This run uses the ASAP7 PDK with modified .lib files. The gates' delay, capacitance and power values were changed, so the results differ from those of the original ASAP7. The other PDK files (.lef, .gds, wire RC) are unchanged.

**config.mk**
```make
export PLATFORM = asap7
export DESIGN_NAME = trap_ctrl
export DESIGN_NICKNAME = d
export VERILOG_FILES = /design/src/rtl/trap_ctrl.sv
export SDC_FILE = /design/constraint.sdc
export NUM_CORES = 1
export LEC_CHECK = 0
export BUFFER_PORTS_ARGS = -buffer_cell BUFx2_ASAP7_75t_R
export CAP_MARGIN = 20
export CORE_UTILIZATION = 25
export CORNER = TC
export CTS_CLUSTER_DIAMETER = 10
export DETAILED_ROUTE_END_ITERATION = 7
export GPL_ROUTABILITY_DRIVEN = 1
export PLACE_DENSITY = 0.53
export SETUP_SLACK_MARGIN = 5.0
export SLEW_MARGIN = 20
export SYNTH_ARGS = -nofsm -noshare
export SYNTH_HDL_FRONTEND = slang
export SYNTH_SLANG_ARGS = --single-unit
export TC_NLDM_LIB_FILES = /design/modified/asap7sc7p5t_AO_RVT_TT_nldm_211120.lib /design/modified/asap7sc7p5t_INVBUF_RVT_TT_nldm_220122.lib /design/modified/asap7sc7p5t_OA_RVT_TT_nldm_211120.lib /design/modified/asap7sc7p5t_SIMPLE_RVT_TT_nldm_211120.lib /design/modified/asap7sc7p5t_SEQ_RVT_TT_nldm_220123.lib
```
**constraint.sdc**
```tcl
# times in ps, capacitances in fF
create_clock -name clk -period 460 [get_ports clk]
set_clock_uncertainty 10 [all_clocks]
set_input_delay 92 -clock clk [delete_from_list [all_inputs] [get_ports clk]]
set_output_delay 92 -clock clk [all_outputs]
set_load 10 [all_outputs]
```
**src/rtl/trap_ctrl.sv**
```systemverilog
// trap_ctrl: N-source edge-triggered trap/interrupt controller with sticky pending bits,
// mask, fixed priority (undef first, then lowest IRQ index), handler tracking and timeout.
`default_nettype none

module trap_ctrl #(
   parameter int N_IRQ   = 4,
   parameter int TIMEOUT = 8
) (
   input  logic             clk,
   input  logic             reset,
   input  logic [N_IRQ-1:0] irq,
   input  logic             undef,
   input  logic             ker,
   input  logic             stall,
   input  logic             mask_we,
   input  logic [N_IRQ-1:0] mask_wdata,
   input  logic             clr_we,
   input  logic [N_IRQ-1:0] clr_mask,
   output logic             Interrupt,
   output logic [7:0]       cause,
   output logic [N_IRQ-1:0] pending,
   output logic             in_handler,
   output logic             err
);

   localparam int              CNT_W    = (TIMEOUT > 1) ? $clog2(TIMEOUT) : 1;
   localparam logic [CNT_W-1:0] CNT_LAST = CNT_W'(TIMEOUT - 1);

   typedef enum logic [1:0] {
      IDLE     = 2'd0,
      TRAP     = 2'd1,
      WAIT_KER = 2'd2,
      HANDLER  = 2'd3
   } state_t;

   state_t           state;
   state_t           state_nx;
   logic [N_IRQ-1:0] irq_q;
   logic [N_IRQ-1:0] mask;
   logic [N_IRQ-1:0] rise;
   logic [N_IRQ-1:0] eligible;
   logic [N_IRQ-1:0] auto_clr;
   logic [N_IRQ-1:0] clr;
   logic [N_IRQ-1:0] pending_nx;
   logic [CNT_W-1:0] cnt;
   logic [CNT_W-1:0] cnt_nx;
   logic [4:0]       win_idx;
   logic [4:0]       acc_idx;
   logic [4:0]       acc_idx_nx;
   logic             acc_irq;
   logic             acc_irq_nx;
   logic [7:0]       cause_nx;
   logic             err_nx;
   logic             intr_nx;
   logic             in_handler_nx;

   assign rise     = irq & ~irq_q;
   assign eligible = pending & mask;

   // Lowest set index wins: scan from the top so the last hit is the smallest index.
   always_comb begin
      win_idx = '0;
      for (int i = N_IRQ - 1; i >= 0; i--) begin
         if (eligible[i]) begin
            win_idx = 5'(i);
         end
      end
   end

   // The accepted IRQ's bit is dropped on the TRAP exit edge; undef traps clear nothing.
   always_comb begin
      auto_clr = '0;
      for (int i = 0; i < N_IRQ; i++) begin
         auto_clr[i] = (state == TRAP) && acc_irq && (acc_idx == 5'(i));
      end
   end

   assign clr        = (clr_we ? clr_mask : '0) | auto_clr;
   assign pending_nx = (pending & ~clr) | rise;

   always_comb begin
      state_nx   = state;
      cnt_nx     = cnt;
      cause_nx   = cause;
      err_nx     = err;
      acc_idx_nx = acc_idx;
      acc_irq_nx = acc_irq;

      case (state)
         IDLE: begin
            if (!stall) begin
               if (undef) begin
                  if (!ker) begin
                     state_nx   = TRAP;
                     cause_nx   = 8'hFF;
                     acc_irq_nx = 1'b0;
                  end else begin
                     err_nx = 1'b1;
                  end
               end else if ((eligible != '0) && !ker) begin
                  state_nx   = TRAP;
                  cause_nx   = {3'b000, win_idx};
                  acc_idx_nx = win_idx;
                  acc_irq_nx = 1'b1;
               end
            end
         end
         TRAP: begin
            state_nx = WAIT_KER;
            cnt_nx   = '0;
         end
         WAIT_KER: begin
            if (ker) begin
               state_nx = HANDLER;
            end else if (cnt == CNT_LAST) begin
               err_nx   = 1'b1;
               state_nx = IDLE;
            end else begin
               cnt_nx = cnt + CNT_W'(1);
            end
         end
         HANDLER: begin
            if (!ker) begin
               state_nx = IDLE;
            end
         end
         default: state_nx = IDLE;
      endcase

      intr_nx       = (state_nx == TRAP);
      in_handler_nx = (state_nx == WAIT_KER) || (state_nx == HANDLER);
   end

   always_ff @(posedge clk or negedge reset) begin
      if (!reset) begin
         state      <= IDLE;
         irq_q      <= '0;
         mask       <= '1;
         pending    <= '0;
         cnt        <= '0;
         cause      <= 8'h00;
         err        <= 1'b0;
         acc_idx    <= '0;
         acc_irq    <= 1'b0;
         Interrupt  <= 1'b0;
         in_handler <= 1'b0;
      end else begin
         state      <= state_nx;
         irq_q      <= irq;
         pending    <= pending_nx;
         cnt        <= cnt_nx;
         cause      <= cause_nx;
         err        <= err_nx;
         acc_idx    <= acc_idx_nx;
         acc_irq    <= acc_irq_nx;
         Interrupt  <= intr_nx;
         in_handler <= in_handler_nx;
         if (mask_we) begin
            mask <= mask_wdata;
         end
      end
   end

`ifndef SYNTHESIS
   a_intr_one_cycle: assert property (@(posedge clk) disable iff (!reset)
      Interrupt |=> !Interrupt);
   a_intr_not_in_handler: assert property (@(posedge clk) disable iff (!reset)
      !(Interrupt && in_handler));
`endif

endmodule

`default_nettype wire

```
**asap7_excerpts/config.mk**
```make
# Some lines of asap7/config.mk
# A value set with ?= is a default, which the design's own settings replace.
export DONT_USE_CELLS          = *x1p*_ASAP7* *xp*_ASAP7*
export DONT_USE_CELLS          += SDF* ICG*
export IO_PLACER_H             ?= M4
export IO_PLACER_V             ?= M5
export PLACE_DENSITY ?= 0.60
export MIN_ROUTING_LAYER       ?= M2
export MIN_CLK_ROUTING_LAYER   ?= M4
export MAX_ROUTING_LAYER       ?= M7
```
**asap7_excerpts/tech.lef**
```lef
# Some lines of asap7/lef/asap7_tech_1x_201209.lef
LAYER M2
  TYPE ROUTING ;
  DIRECTION HORIZONTAL ;
  WIDTH 0.018 ;
  PITCH 0.045 0.036 ;
END M2
LAYER M3
  TYPE ROUTING ;
  DIRECTION VERTICAL ;
  PITCH 0.036 ;
  WIDTH 0.018 ;
END M3
LAYER M4
  TYPE ROUTING ;
  DIRECTION HORIZONTAL ;
  PITCH 0.048 ;
  WIDTH 0.024 ;
END M4
LAYER M5
  TYPE ROUTING ;
  DIRECTION VERTICAL ;
  PITCH 0.048 ;
  WIDTH 0.024 ;
END M5
LAYER M6
  TYPE ROUTING ;
  DIRECTION HORIZONTAL ;
  PITCH 0.064 ;
  WIDTH 0.032 ;
END M6
LAYER M7
  TYPE ROUTING ;
  DIRECTION VERTICAL ;
  PITCH 0.064 ;
  WIDTH 0.032 ;
  TYPE ROUTING ;
  DIRECTION VERTICAL ;
END M7
# Some lines of asap7/lef/asap7sc7p5t_28_R_1x_220121a.lef
SITE asap7sc7p5t
  CLASS CORE ;
  SIZE 0.054 BY 0.270 ;
END asap7sc7p5t
```
**asap7_excerpts/setRC.tcl**
```tcl
# Some lines of asap7/setRC.tcl
# Resistance in kohm and capacitance in fF, per um of wire. Final timing uses extracted values instead.
set_layer_rc -layer M2 -resistance 4.62311E-02 -capacitance 1.84542E-01
set_layer_rc -layer M3 -resistance 3.63251E-02 -capacitance 1.53955E-01
set_layer_rc -layer M4 -resistance 2.03083E-02 -capacitance 1.89434E-01
set_layer_rc -layer M5 -resistance 1.93005E-02 -capacitance 1.71593E-01
set_layer_rc -layer M6 -resistance 1.18619E-02 -capacitance 1.76146E-01
set_layer_rc -layer M7 -resistance 1.25311E-02 -capacitance 1.47030E-01
set_wire_rc -signal -resistance 3.23151E-02 -capacitance 1.73323E-01
set_wire_rc -clock -resistance 5.13971E-02 -capacitance 1.44549E-01
```
**asap7_excerpts/modified/cells.lib**
```liberty
/* modified .lib (not the original values) */
/* An excerpt, not the whole library; the values are the modified ones that the flow read. Cells:
   for some kinds of gate, the type with the most total area after synthesis (run 1). Some cells of
   the worst setup path after synthesis (run 1) are included. Delay tables are given for some arcs
   of that path, cut to the rows and columns near its slews and loads. Of an arc's conditions, only
   those that set its delay on the path are kept. Further tables are examples, with their first few
   index points only. Units and nominal conditions, the same in each file, are given once.
   Everything else is left out. */
/* /design/modified/asap7sc7p5t_AO_RVT_TT_nldm_211120.lib (modified) */
library (asap7sc7p5t_AO_RVT_TT_nldm_211120) {
  delay_model : table_lookup;
  capacitive_load_unit (1,ff);
  leakage_power_unit : "1pW";
  time_unit : "1ps";
  voltage_unit : "1V";
  input_threshold_pct_fall : 50;
  input_threshold_pct_rise : 50;
  nom_voltage : 0.7;
  output_threshold_pct_fall : 50;
  output_threshold_pct_rise : 50;
  slew_lower_threshold_pct_fall : 10;
  slew_lower_threshold_pct_rise : 10;
  slew_upper_threshold_pct_fall : 90;
  slew_upper_threshold_pct_rise : 90;
  lu_table_template (delay_template_7x7_x1) {
    variable_1 : input_net_transition;
    variable_2 : total_output_net_capacitance;
  }
  cell (AO21x1_ASAP7_75t_R) {
    area : 0.08748;
    leakage_power () {
      value : 88.5731;
    }
    pin (Y) {
      direction : output;
      function : "(A1 * A2) + (B)";
    }
    pin (A1) {
      direction : input;
      capacitance : 0.556025;
    }
    pin (A2) {
      direction : input;
      capacitance : 0.57002;
    }
    pin (B) {
      direction : input;
      capacitance : 0.570737;
    }
  }
  cell (AOI21x1_ASAP7_75t_R) {
    area : 0.11664;
    pin (Y) {
      direction : output;
      function : "(!A1 * !B) + (!A2 * !B)";
      timing () {
        related_pin : "B";
        timing_sense : negative_unate;
        timing_type : combinational;
        when : "(A1 * !A2)";
        cell_rise (delay_template_7x7_x1) {
          index_1 ("20, 40, 80");
          index_2 ("0.36, 0.72, 1.44");
          values ( \
            "23.0157, 26.1899, 31.5447", \
            "29.6342, 33.7392, 40.9944", \
            "38.201, 43.8219, 53.4753" \
          );
        }
      }
    }
    pin (A1) {
      direction : input;
      capacitance : 1.11252;
    }
    pin (A2) {
      direction : input;
      capacitance : 0.963289;
    }
    pin (B) {
      direction : input;
      capacitance : 1.13437;
    }
  }
}
/* /design/modified/asap7sc7p5t_INVBUF_RVT_TT_nldm_220122.lib (modified) */
library (asap7sc7p5t_INVBUF_RVT_TT_nldm_211120) {
  lu_table_template (delay_template_7x7_x1) {
    variable_1 : input_net_transition;
    variable_2 : total_output_net_capacitance;
  }
  power_lut_template (power_template_7x7_x1) {
    variable_1 : input_transition_time;
    variable_2 : total_output_net_capacitance;
  }
  cell (BUFx2_ASAP7_75t_R) {
    area : 0.0729;
    leakage_power () {
      value : 96.8625;
    }
    pin (Y) {
      direction : output;
      function : "A";
      timing () {
        related_pin : "A";
        timing_sense : positive_unate;
        timing_type : combinational;
        cell_rise (delay_template_7x7_x1) {
          index_1 ("5, 10");
          index_2 ("1.44, 2.88");
          values ( \
            "19.5386, 23.364", \
            "21.5895, 25.3346" \
          );
        }
      }
    }
    pin (A) {
      direction : input;
      capacitance : 0.528936;
    }
  }
  cell (INVx1_ASAP7_75t_R) {
    area : 0.04374;
    leakage_power () {
      value : 36.3227;
    }
    pin (Y) {
      direction : output;
      function : "!A";
      timing () {
        related_pin : "A";
        timing_sense : negative_unate;
        timing_type : combinational;
        cell_rise (delay_template_7x7_x1) {
          index_1 ("5, 10");
          index_2 ("0.72, 1.44, 2.88");
          values ( \
            "7.66694, 10.9238, 17.2888", \
            "9.65629, 12.8936, 19.2173" \
          );
        }
      }
      internal_power () {
        related_pin : "A";
        rise_power (power_template_7x7_x1) {
          index_1 ("5, 10");
          index_2 ("0.72, 1.44");
          values ( \
            "0.121576, 0.124757", \
            "0.116237, 0.119238" \
          );
        }
      }
    }
    pin (A) {
      direction : input;
      capacitance : 0.551736;
    }
  }
}
/* /design/modified/asap7sc7p5t_OA_RVT_TT_nldm_211120.lib (modified) */
library (asap7sc7p5t_OA_RVT_TT_nldm_211120) {
  lu_table_template (delay_template_7x7_x1) {
    variable_1 : input_net_transition;
    variable_2 : total_output_net_capacitance;
  }
  cell (OA211x2_ASAP7_75t_R) {
    area : 0.11664;
    pin (Y) {
      direction : output;
      function : "(A1 * B * C) + (A2 * B * C)";
      timing () {
        related_pin : "C";
        timing_sense : positive_unate;
        timing_type : combinational;
        when : "(A1 * A2 * B)";
        cell_fall (delay_template_7x7_x1) {
          index_1 ("20, 40, 80");
          index_2 ("1.44, 2.88");
          values ( \
            "71.5768, 78.5028", \
            "84.6158, 91.5316", \
            "108.955, 115.984" \
          );
        }
      }
    }
    pin (A1) {
      direction : input;
      capacitance : 0.322141;
    }
    pin (A2) {
      direction : input;
      capacitance : 0.341159;
    }
    pin (B) {
      direction : input;
      capacitance : 0.259916;
    }
    pin (C) {
      direction : input;
      capacitance : 0.26694;
    }
  }
  cell (OAI21x1_ASAP7_75t_R) {
    area : 0.11664;
    leakage_power () {
      value : 89.6544;
    }
    pin (Y) {
      direction : output;
      function : "(!A1 * !A2) + (!B)";
    }
    pin (A1) {
      direction : input;
      capacitance : 0.734184;
    }
    pin (A2) {
      direction : input;
      capacitance : 0.628648;
    }
    pin (B) {
      direction : input;
      capacitance : 0.825455;
    }
  }
  cell (OAI22x1_ASAP7_75t_R) {
    area : 0.1458;
    pin (Y) {
      direction : output;
      function : "(!A1 * !A2) + (!B1 * !B2)";
      timing () {
        related_pin : "A2";
        timing_sense : negative_unate;
        timing_type : combinational;
        when : "(!A1 * B1 * !B2)";
        cell_fall (delay_template_7x7_x1) {
          index_1 ("40, 80");
          index_2 ("0.72, 1.44");
          values ( \
            "29.0328, 34.6943", \
            "37.1659, 44.76" \
          );
        }
      }
    }
    pin (A1) {
      direction : input;
      capacitance : 0.706378;
    }
    pin (A2) {
      direction : input;
      capacitance : 0.797412;
    }
    pin (B1) {
      direction : input;
      capacitance : 0.645974;
    }
    pin (B2) {
      direction : input;
      capacitance : 0.740381;
    }
  }
}
/* /design/modified/asap7sc7p5t_SIMPLE_RVT_TT_nldm_211120.lib (modified) */
library (asap7sc7p5t_SIMPLE_RVT_TT_nldm_211120) {
  lu_table_template (delay_template_7x7_x1) {
    variable_1 : input_net_transition;
    variable_2 : total_output_net_capacitance;
  }
  power_lut_template (power_template_7x7_x1) {
    variable_1 : input_transition_time;
    variable_2 : total_output_net_capacitance;
  }
  cell (AND2x2_ASAP7_75t_R) {
    area : 0.08748;
    leakage_power () {
      value : 152.782;
    }
    pin (Y) {
      direction : output;
      function : "(A * B)";
      timing () {
        related_pin : "A";
        timing_sense : positive_unate;
        timing_type : combinational;
        cell_rise (delay_template_7x7_x1) {
          index_1 ("5, 10");
          index_2 ("1.44, 2.88, 5.76");
          values ( \
            "33.5529, 39.7401, 50.4896", \
            "35.6444, 41.8129, 52.6039" \
          );
        }
      }
    }
    pin (A) {
      direction : input;
      capacitance : 0.314162;
    }
    pin (B) {
      direction : input;
      capacitance : 0.342109;
    }
  }
  cell (NAND2x1_ASAP7_75t_R) {
    area : 0.08748;
    leakage_power () {
      value : 93.9726;
    }
    pin (Y) {
      direction : output;
      function : "(!A) + (!B)";
      timing () {
        related_pin : "A";
        timing_sense : negative_unate;
        timing_type : combinational;
        cell_rise (delay_template_7x7_x1) {
          index_1 ("5, 10");
          index_2 ("0.72, 1.44");
          values ( \
            "14.8393, 19.0781", \
            "17.2923, 21.6702" \
          );
        }
      }
      internal_power () {
        related_pin : "B";
        rise_power (power_template_7x7_x1) {
          index_1 ("5, 10");
          index_2 ("0.72, 1.44, 2.88");
          values ( \
            "0.217162, 0.225801, 0.232798", \
            "0.208619, 0.215387, 0.223216" \
          );
        }
      }
    }
    pin (A) {
      direction : input;
      capacitance : 0.881263;
    }
    pin (B) {
      direction : input;
      capacitance : 0.881395;
    }
  }
  cell (NOR2x1_ASAP7_75t_R) {
    area : 0.08748;
    leakage_power () {
      value : 77.9597;
    }
    pin (Y) {
      direction : output;
      function : "(!A * !B)";
      timing () {
        related_pin : "A";
        timing_sense : negative_unate;
        timing_type : combinational;
        cell_rise (delay_template_7x7_x1) {
          index_1 ("5, 10, 20");
          index_2 ("0.72, 1.44, 2.88");
          values ( \
            "14.529, 18.9211, 27.5735", \
            "16.8828, 21.3095, 30.007", \
            "20.62, 25.5458, 34.2899" \
          );
        }
      }
    }
    pin (A) {
      direction : input;
      capacitance : 0.771047;
    }
    pin (B) {
      direction : input;
      capacitance : 0.783229;
    }
  }
  cell (OR3x1_ASAP7_75t_R) {
    area : 0.08748;
    leakage_power () {
      value : 81.0049;
    }
    pin (Y) {
      direction : output;
      function : "(A) + (B) + (C)";
    }
    pin (A) {
      direction : input;
      capacitance : 0.461377;
    }
    pin (B) {
      direction : input;
      capacitance : 0.431388;
    }
    pin (C) {
      direction : input;
      capacitance : 0.431611;
    }
  }
  cell (OR3x2_ASAP7_75t_R) {
    area : 0.10206;
    pin (Y) {
      direction : output;
      function : "(A) + (B) + (C)";
      timing () {
        related_pin : "A";
        timing_sense : positive_unate;
        timing_type : combinational;
        cell_fall (delay_template_7x7_x1) {
          index_1 ("20, 40, 80");
          index_2 ("1.44, 2.88");
          values ( \
            "46.9027, 52.2472", \
            "54.7946, 60.1148", \
            "67.7308, 73.1897" \
          );
        }
      }
    }
    pin (A) {
      direction : input;
      capacitance : 0.461339;
    }
    pin (B) {
      direction : input;
      capacitance : 0.429867;
    }
    pin (C) {
      direction : input;
      capacitance : 0.452767;
    }
  }
  cell (TIEHIx1_ASAP7_75t_R) {
    area : 0.04374;
    leakage_power () {
      value : 1.21003;
    }
    pin (H) {
      direction : output;
      function : "1";
    }
  }
}
/* /design/modified/asap7sc7p5t_SEQ_RVT_TT_nldm_220123.lib (modified) */
library (asap7sc7p5t_SEQ_RVT_TT_nldm_220123) {
  lu_table_template (delay_template_7x7) {
    variable_1 : input_net_transition;
    variable_2 : total_output_net_capacitance;
  }
  power_lut_template (passive_power_template_7x1) {
    variable_1 : input_transition_time;
  }
  cell (DFFASRHQNx1_ASAP7_75t_R) {
    area : 0.37908;
    leakage_power () {
      value : 277.013;
    }
    pin (QN) {
      direction : output;
      function : "IQN";
      timing () {
        related_pin : "CLK";
        timing_sense : non_unate;
        timing_type : rising_edge;
        cell_rise (delay_template_7x7) {
          index_1 ("5, 10");
          index_2 ("1.44, 2.88");
          values ( \
            "96.5681, 111.153", \
            "99.5145, 114.109" \
          );
        }
      }
    }
    pin (CLK) {
      direction : input;
      capacitance : 0.388835;
      internal_power () {
        when : "(!D * !RESETN * !SETN * !QN)";
        rise_power (passive_power_template_7x1) {
          index_1 ("5, 10");
          values ( \
            "0.365809, 0.361828" \
          );
        }
      }
    }
    pin (D) {
      direction : input;
      capacitance : 0.47181;
    }
    pin (RESETN) {
      direction : input;
      capacitance : 0.621424;
    }
    pin (SETN) {
      direction : input;
      capacitance : 0.906738;
    }
    ff (IQN,IQNN) {
      clear : "!SETN";
      clocked_on : "CLK";
      next_state : "!D";
      preset : "!RESETN";
    }
  }
}
```
# results with the modified .lib
Word level (Yosys, flattened, before mapping)
Index checks and enable logic that the tools add are counted.
- register bits after elaboration: 34
- latch bits: 0
- bits in writable memories: 0
- ROM bits: 0
- memories kept: 0
- add/sub/neg operators: 1
- $mul: 0
- divide/modulo/power cells: 0
- magnitude comparators: 0
- equal/unequal tests: 17
- shift operators: 0
- multiplexer cells: 28
- bitwise gates (word level): 9
- reduce and logical (&&, ||, !) cells: 18
- operator list (kind ; count):
    $mux 8 ; 3
    $mux 2 ; 9
    $ne 2x2->1 const B ; 7
    $and 4x4->4 ; 3
    $eq 5x2->1 const B ; 2
    $mux 5 ; 2
    $eq 2x2->1 const B ; 4
    $mux 1 ; 8
    $not 4->4 ; 2
    $or 4x4->4 ; 2
    $pmux 2 s4 ; 1
    $reduce_and 4->1 ; 2
    $logic_and 1x1->1 ; 6
    $mux 3 ; 2
    $pmux 3 s2 ; 1
    $reduce_and 6->1 ; 1
    $reduce_bool 2->1 ; 3
    $eq 5x1->1 const B ; 1
    $logic_not 5->1 ; 1
    $eq 2x1->1 const B ; 2
    $mux 4 ; 1
    $reduce_bool 4->1 ; 1
    $add 3x1->3 const B ; 1
    $eq 3x3->1 const B ; 1
    6 further kinds ; 7

Longest topological paths before layout
Gate-level depths: netlist (run 1).
- depth in word-level cells: 9
- depth in mapped cells: 5
- gate-level depth less buffers: 5

Worst setup path before layout (run 1)
OpenSTA, ideal clock, no wires.
- kind: flip-flop to flip-flop
- start point: register mask[0]
- end point: register acc_idx[0]
- library setup time: 41.6 ps
- arrival time: 300.1 ps
- path slack: 108.3 ps
- stages on the path, launching flop included: 5
- path buffers: 0
- period minus slack after synthesis: 351.7 ps
- cell sequence: DFFASRHQNx1 -> OAI22x1 -> OR3x2 -> OA211x2 -> AOI21x1
- longest elaborated chain between the ends: 4
- elaborated cells on any way between the ends: 5
- ends and longest elaborated chain (element ; line ; RTL):
    from (decl) ; 39 ; logic [N_IRQ-1:0] mask;
    from (signal assigned) ; 159 ; mask <= mask_wdata;
    $and 4x4->4 * ; 58 ; assign eligible = pending & mask;
    $reduce_bool 4->1 ; 100 ; end else if ((eligible != '0) && !ker) begin
    $logic_and 1x1->1 ; 100 ;
    $reduce_and 4->1 (no line) ; -- ;
    to (signal assigned) ; 154 ; acc_idx <= acc_idx_nx;
    to (decl) ; 48 ; logic [4:0] acc_idx;
Every way passes the cells marked *; elsewhere a longest branch is shown, timed or not.
A chain may end at the register's enable or synchronous reset.

Worst setup path after layout (run 1)
- start point: register in_handler
- end point: output in_handler
- RTL lines (element ; line ; RTL):
    from (decl) ; 22 ; output logic in_handler,
    from (signal assigned) ; 157 ; in_handler <= in_handler_nx;
No word-level cell between the ends.

Use of the excerpt's cells after synthesis (run 1)
- cells by type (library cell ; count ; area of all instances (µm²)):
    DFFASRHQNx1 ; 25 ; 9.477
    NAND2x1 ; 10 ; 0.875
    INVx1 ; 17 ; 0.744
    OR3x1 ; 8 ; 0.700
    AO21x1 ; 7 ; 0.612
    AOI21x1 ; 5 ; 0.583
    BUFx2 ; 8 ; 0.583
    OAI21x1 ; 5 ; 0.583
    NOR2x1 ; 6 ; 0.525
    AND2x2 ; 3 ; 0.262
    OA211x2 ; 2 ; 0.233
    OAI22x1 ; 1 ; 0.146
    OR3x2 ; 1 ; 0.102
    TIEHIx1 ; 1 ; 0.044
    other types (13) ; 17 ; 1.793
    total ; 116 ; 17.263

Worst setup path after synthesis (run 1), arc by arc
OpenSTA, ideal clock, no wires.
- kind: flip-flop to flip-flop
- launch clock arrival: 0.0 ps
- arcs (library cell ; timing arc ; transitions ; input transition (ps) ; load capacitance (fF) ; cell delay (ps)):
    DFFASRHQNx1 ; CLK to QN ; rise to rise ; 0.0 ; 2.32 ; 102.6
    OAI22x1 ; A2 to Y ; rise to fall ; 58.6 ; 0.77 ; 33.2
    OR3x2 ; A to Y ; fall to fall ; 37.3 ; 2.62 ; 58.1
    OA211x2 ; C to Y ; fall to fall ; 24.3 ; 2.26 ; 78.3
    AOI21x1 ; B to Y ; fall to rise ; 31.3 ; 0.47 ; 27.9
- arrival time: 300.1 ps
- data required time: 408.4 ps
- path slack: 108.3 ps

# results with the modified .lib
==> results of run 1 <==
## cell type report
cell class / count / area share, %
Tap cell: 60 / 7.89
Inverter: 19 / 4.01
Sequential cell: 25 / 42.7
Multi-Input combinational cell: 62 / 27.9
Clock buffer: 4 / 1.31
Tie cell: 25 / 4.93
Timing Repair Buffer: 34 / 11.2
## metal layers
metal	vias up	share of wire [%]
M4	16	10
M6	0	0
M3	62	44
M1	459	-
M7	-	0
M2	668	43
M5	0	2.2
## cell usage after synthesis (all sizes together)
master      n  area [µm²]
TIEHI       1      0.0437
AO32        4       0.467
OA21        1       0.102
OA211       2       0.233
DFFASRHQN  25        9.48
BUF         9       0.671
AO21        8       0.714
OAI22       1       0.146
OAI21       5       0.583
NAND2      10       0.875
AND2        3       0.262
OR4         2       0.204
AO22        1       0.131
AND4        1       0.117
OR3         9       0.802
AND3        1      0.0875
OR2         1      0.0875
OA22        1       0.146
AOI21       5       0.583
INV        19       0.889
AND5        1       0.117
NOR2        6       0.525
## registers in the layout, summed over array words and instances (netlist names)
name,flops
in_handler,1
err,1
cause,3
mask,4
acc_irq,1
irq_q,4
state,1
cnt,3
acc_idx,2
pending,4
Interrupt,1
## where the power goes
group          total [mW]  leakage, nW  switching, mW  internal (mW)
logic               0.128         6.38         0.0827         0.0451
registers           0.128         4.33         0.0161          0.112
clock network      0.0286        0.194         0.0172         0.0114
total               0.284         10.9          0.116          0.168
## placed cells by master (no fill, tap or decap), types with 2 or more instances in the layout
| cell type | Yosys | routed |
|---|---|---|
| BUFx2 | 8 | 37 |
| DFFASRHQNx1 | 25 | 25 |
| TIEHIx1 | 1 | 25 |
| INVx1 | 17 | 17 |
| NAND2x1 | 10 | 10 |
| OR3x1 | 8 | 8 |
| AO21x1 | 7 | 7 |
| NOR2x1 | 6 | 6 |
| OAI21x1 | 5 | 5 |
| AOI21x1 | 5 | 5 |
| AO32x1 | 4 | 4 |
| AND2x2 | 3 | 3 |
| OR4x1 | 2 | 2 |
| OA211x2 | 2 | 2 |
## kinds of logic after synthesis
kind of cell	count (synthesis)	synth area share, %
compound gates	28	18.0
flops	25	54.9
buf+inv	28	9.04
other cells	1	0.253
simple gates	34	17.8
## through the flow
| stage | hold WS [ps] | worst slack [ps] | std cells |
|---|---|---|---|
| after detailed placement | 83.8 | 96.0 | 225 |
| after CTS | 5.23 | 70.2 | 229 |
| after global routing | 2.02 | 59.3 | 229 |
| final | 6.80 | 73.3 | 229 |
| after floorplan | 36.4 | 108 | 140 |
| after global placement | 83.8 | 99.4 | 225 |
## worst max path at each step
stage,from,to,slack (ps),cells after the start
5_1_grt,in_handler,in_handler,59,3
3_5_place_dp,mask[0],acc_idx[0],96,4
2_1_floorplan,mask[0],acc_idx[0],108,4
4_1_cts,in_handler,in_handler,70,3
6_report,in_handler,in_handler,73,3
3_3_place_gp,state[0],state[0],99,4
## critical path, stage by stage, from the launching register on
cell,delay [ps]
DFFASRHQNx1,123
BUFx3,41
INVx2,18
BUFx2,46
==> out/metrics.cfg, run 1 <==
[clocking]
cts_tree=done
path_clk_slew_ps=43
insertion_delay_ps=55
cts_root_buf=BUFx2
cts_buffers=3
clockBufferDepth=2
cts_resized=0
clkSinkCount=25
cts_setup_buffers=0
hold_buffers=0
cts_htree_levels=1

[global_route]
grt_pass1_vias=1139
grt_overflow_total=0
grt_pass1_wl_um=522
use_m3_pct=7.03
grt.busiest_layer=M2
track_usage_pct=3.81
m4_usage_pct=2.43
grt_max_degree=26
grt_util_m2_pct=8.46

[finish]
area_growth_pct=28.5
drive_gt1_share_pct=30.2
final_util_pct=33.1
diodes=0
fin_nets=189
seqCellArea_um2=9.48
multi_input_area_um2=6.18
nFillCells=355
design_area_um2=22.2

[detailed_routing]
vias_per_cell=5.26
dr_total_vias=1205
wire_per_inst_um=1.38
drt-pass1-iter-count=2
wl_um=317
drtAntennaViolNets=0
wl_m3_um=141
dr.first_iter.drc_count=22
drc=0
m2Wirelength_um=135
wl_m4_um=33

[worst_setup_path]
crit_type=reg -> out
rr_startpoint=mask[0]
crit_required_ps=358
reg2reg_to=acc_idx[0]
rr_worst_depth=4
cp-end-kind=primary output
arrival_ps=285
start_kind=flip-flop
reg2reg_slack_ps=85
cp_max_fo=7

[min_path]
min_to=irq_q[3]
whs_path_depth=1
hp-start=irq[3]
hold_class=in -> reg

[sta]
setup_viol=0
setup_tns_ps=0
rsz0062_at_grt=no
slew_violations=0
slew_headroom_pct=63.7
period_share_pct=84.1
fmax_mhz=2590
worst-slew-pin-transition_ps=116
fin_crit_ps=387
hold_viol=0

[placement]
portBuffers=33
postPlaceCellArea_um2=21.9
hpwl_um=251
gp_congestion=0.511

[synth]
synthCells=116
yosysWarnings=1
ys_ff_latch=25
yosysUniqueCellTypes=27
synth_seq_area_share_pct=54.9
syn_area_um2=17.3
synth_area_per_cell_um2=0.149

[floorplanning]
die_h_um=10.3
io_pins=34
die_w_um=10.3
dieArea_um2=106
core_um2=66.9
start_util_pct=25.8
rows=30

[job]
cap_violations=0

[pwr]
leakagePower_nw=10.9
vdd_drop_max_mv=1.88
p_per_area_nw_per_um2=12800
finalPower_uw=284

[outcome]
status=finished clean

Note: power is estimated with default switching activity, not from simulation.
==> inputs of run 2 (changes only) <==
- PLACE_DENSITY: 0.53 -> 0.55
- clock period: 460 -> 320 ps (I/O delays scaled with it)
# results with the modified .lib
==> out/metrics.cfg, run 2 (same netlist as run 1, synthesis figures left out) <==
[sta]
slew_headroom_pct=69.8
hold_viol=0
worst-slew-pin-transition_ps=96.7
setup_slack_ps=-25.7
hold_ws_ps=11.9
setup_tns_ps=-148
fmax_mhz=2890
setup_viol=11
rsz0062_at_grt=yes
fin_crit_ps=346
period_share_pct=108
slew_violations=0

[floorplanning]
start_util_pct=25.8
io_pins=34
die_w_um=10.3
rows=30
die_h_um=10.3
core_um2=66.9
dieArea_um2=106

[finish]
instances_no_fill=269
area_growth_pct=57.3
diodes=0
reg.largest.list=irq_q x4, mask x4, pending x4
design_area_um2=27.1
final_util_pct=40.6
seqCellArea_um2=9.48
nFillCells=357
drive_gt1_share_pct=46.4
multi_input_area_um2=6.42
mostFrequentLayoutCell=BUFx2
fin_nets=229
final_cell_mix=BUFx2 (35), BUFx3 (26), DFFASRHQNx1 (25), TIEHIx1 (25), BUFx6f (16)

[placement]
postPlaceCellArea_um2=23.5
hpwl_um=275
portBuffers=33
place_inst=243
gp_congestion=0.521
dpl_worst_slack_ps=-19.0

[worst_setup_path]
cp_slowest_cell=DFFASRHQNx1
rr_startpoint=mask[3]
cp_max_fo=3
arrival_ps=359
cp_top_family=compound AO/OA/AOI/OAI gates
crit_type=reg -> reg
cp_slowest_stage_delay_ps=125
rr_worst_depth=4
crit_required_ps=333
reg2reg_to=cause[0]
cp-end-kind=flip-flop
critPathBufInv=0
start_kind=flip-flop
reg2reg_slack_ps=-26
path_cells=OR2x2 -> OA22x2 -> OA211x2 -> AOI21x1

[clocking]
cts_root_buf=BUFx2
path_clk_slew_ps=44
insertion_delay_ps=55
clockBufferDepth=2
cts_buffers=3
cts_htree_levels=1
clkSinkCount=25
cts_tree=done

[pwr]
vdd_drop_max_mv=4.56
p_seq_share_pct=34.5
p_sw_share_pct=35.5
power_frac_comb_pct=56.4
clkPwrFrac_pct=9.2
switching_power_uw=184
leakagePower_nw=16.2
finalPower_uw=518
p_per_area_nw_per_um2=19100
intPower_uw=334

[min_path]
whs_path_depth=2
hold_class=in -> reg
min_to=mask[0]
hp-start=mask_wdata[0]

[global_route]
track_usage_pct=4.23
grt_overflow_total=0
grt_max_degree=22
grt_pass1_wl_um=581
grt_pass1_vias=1309

[detailed_routing]
dr.first_iter.drc_count=38
dr_total_vias=1330
wire_per_inst_um=1.33
wl_m3_um=158
drc=0
drtAntennaViolNets=0
vias_per_cell=4.94
m2Wirelength_um=149
wl_m4_um=27
drt-pass1-iter-count=3
top_layer=M5
wl_um=357

[outcome]
status=finished with violations
violations=setup timing

[job]
cap_violations=0

run 2: power groups by stage:
stage | registers, mW | logic, mW | clock network (mW)
6_report | 0.179 | 0.292 | 0.0474
2_1_floorplan | 0.184 | 0.163 | 0
3_5_place_dp | 0.183 | 0.214 | 0
4_1_cts | 0.179 | 0.286 | 0.0496
5_1_grt | 0.180 | 0.301 | 0.0526
3_3_place_gp | 0.183 | 0.214 | 0
run 2: routing by layer:
metal	track usage [%]	up-vias
M7	0	-
M6	0	0
M5	2.49	0
M4	1.05	18
M3	7.78	54
M2	9.47	719
M1	-	539
run 2: how the worst max path moves through the flow:
stage	cells after the start	to	start	slack (ps)
global route	4	cause[0]	mask[3]	-34
floorplan	4	acc_idx[0]	mask[0]	-28
global placement	4	acc_idx[0]	pending[0]	-17
finish	4	cause[0]	mask[3]	-26
CTS	4	cause[0]	pending[3]	-27
detailed placement	4	acc_idx[0]	mask[3]	-19
run 2: timing repair:
item | 4_1_cts | 5_1_grt
hold buffers | 11 | 1
gates resized for setup | 48 | 5
pin swaps | 13 | 4
setup endpoints to repair | 27 | 29
setup buffers | 7 | 3
endpoints found under the hold margin | 25 | 4
run 2: layout make-up:
class / instances / area share (%)
Timing Repair Buffer: 74 / 26.0
Inverter: 19 / 3.65
Tie cell: 25 / 4.03
Tap cell: 60 / 6.44
Sequential cell: 25 / 34.9
Multi-Input combinational cell: 62 / 23.6
Clock buffer: 4 / 1.34
run 2: worst register-to-register path, stage by stage (launching register included):
cell         delay [ps]
DFFASRHQNx1         125
OR2x2                44
OA22x2               44
OA211x2              63
AOI21x1              29
==> inputs of run 3 (changes only) <==
- CORE_UTILIZATION: 25 -> 33
- PLACE_DENSITY: 0.55 -> 0.65
# results with the modified .lib
==> out/metrics.cfg, run 3 (same netlist as run 1, synthesis figures left out) <==
[outcome]
status=finished with violations
violations=setup timing

[sta]
slew_violations=0
slew_headroom_pct=77.8
setup_viol=13
hold_viol=0
period_share_pct=108
worst-slew-pin-transition_ps=71.1
fmax_mhz=2890
setup_slack_ps=-26.4
rsz0062_at_grt=yes
fin_crit_ps=346

[global_route]
grt_overflow_total=0
grt_max_degree=14
grt_pass1_wl_um=610
grt_util_m2_pct=11.0
grt.busiest_layer=M3
use_m3_pct=12.9
grt_pass1_vias=1359
m4_usage_pct=2.04
track_usage_pct=5.62

[detailed_routing]
wire_per_inst_um=1.46
drt-pass1-iter-count=3
dr_total_vias=1375
wl_m4_um=30
wl_m3_um=208
m2Wirelength_um=137
wl_um=386
drtAntennaViolNets=0
dr.first_iter.drc_count=37
drc=0
vias_per_cell=5.21

[finish]
area_growth_pct=57.3
instances_no_fill=264
diodes=0
drive_gt1_share_pct=47.2
final_cell_mix=BUFx2 (34), BUFx3 (33), DFFASRHQNx1 (25), TIEHIx1 (25), INVx1 (14)
reg.largest.list=irq_q x4, mask x4, pending x4
mostFrequentLayoutCell=BUFx2
nFillCells=266
fin_nets=232

[floorplanning]
core_um2=50.4
die_h_um=9.23
die_w_um=9.23
start_util_pct=34.2
dieArea_um2=85.2
rows=26
io_pins=34

[placement]
hpwl_um=296
portBuffers=33
dpl_worst_slack_ps=-25.0
gp_congestion=0.535
place_inst=235

[worst_setup_path]
rr_startpoint=mask[0]
arrival_ps=360
cp-end-kind=flip-flop
crit_type=reg -> reg
crit_required_ps=334
cp_max_fo=2
start_kind=flip-flop
rr_worst_depth=4
reg2reg_slack_ps=-26
crit_start=mask[0]

[clocking]
cts_root_buf=BUFx2
cts_tree=done
clockBufferDepth=2
path_clk_slew_ps=41
cts_buffers=3
cts_htree_levels=1
clkSinkCount=25
insertion_delay_ps=54

[pwr]
p_per_area_nw_per_um2=18900
leakagePower_nw=16.7
vdd_drop_max_mv=2.99

[job]
cap_violations=0

[min_path]
hold_class=in -> async

## run 3: layout make-up
class                           count  area [µm²]  area share, %
Timing Repair Buffer               77        7.20           26.5
Sequential cell                    25        9.48           34.9
Tap cell                           52        1.52           5.58
Multi-Input combinational cell     62        6.59           24.3
Tie cell                           25        1.09           4.03
Inverter                           19       0.991           3.65
Clock buffer                        4       0.292           1.07
## run 3: metrics by stage
step	TNS (ps)	power, mW	area, µm²	utilization (%)	hold slack (ps)
6_report	-162	0.513	27.2	53.9	9.87
5_1_grt	-320	0.525	27.2	53.9	9.44
4_1_cts	-163	0.484	26.3	52.2	0.0735
3_5_place_dp	-71.9	0.400	23.2	46.1	46.6
3_3_place_gp	-46.7	0.397	23.2	46.1	46.5
2_1_floorplan	-117	0.346	18.3	-	8.40
## run 3: worst paths after layout
check                                   to
worst max-delay path            acc_idx[0]
worst min-delay path               mask[2]
worst max register to register  acc_idx[0]
worst min register to register         err
max in group asynchronous       pending[1]
min in group clk                   mask[3]
## run 3: power breakdown
| part | internal [mW] | switching, mW | total (mW) |
|---|---|---|---|
| clock | 0.0163 | 0.0235 | 0.0398 |
| combinational | 0.150 | 0.145 | 0.295 |
| sequential | 0.161 | 0.0177 | 0.179 |
## run 3: timing repair
action | CTS | global route
cloned | 0 | 0
setup buffers | 11 | 4
gates resized for setup | 33 | 18
hold buffers | 10 | 1
setup endpoints to repair | 27 | 29
endpoints found under the hold margin | 18 | 1
pin swaps | 11 | 9
## run 3: worst max-delay path: stages, from the launching register on
cell,delay (ps)
DFFASRHQNx1,116
OAI22x1,35
OR3x2,53
OA211x2,72
AOI21x1,30
## run 3: metal layers
layer / vias to the layer above / part of all wire [%]
M7: - / 0
M6: 0 / 0
M5: 0 / 2.6
M4: 17 / 7.8
M3: 69 / 54
M2: 744 / 35
M1: 545 / -
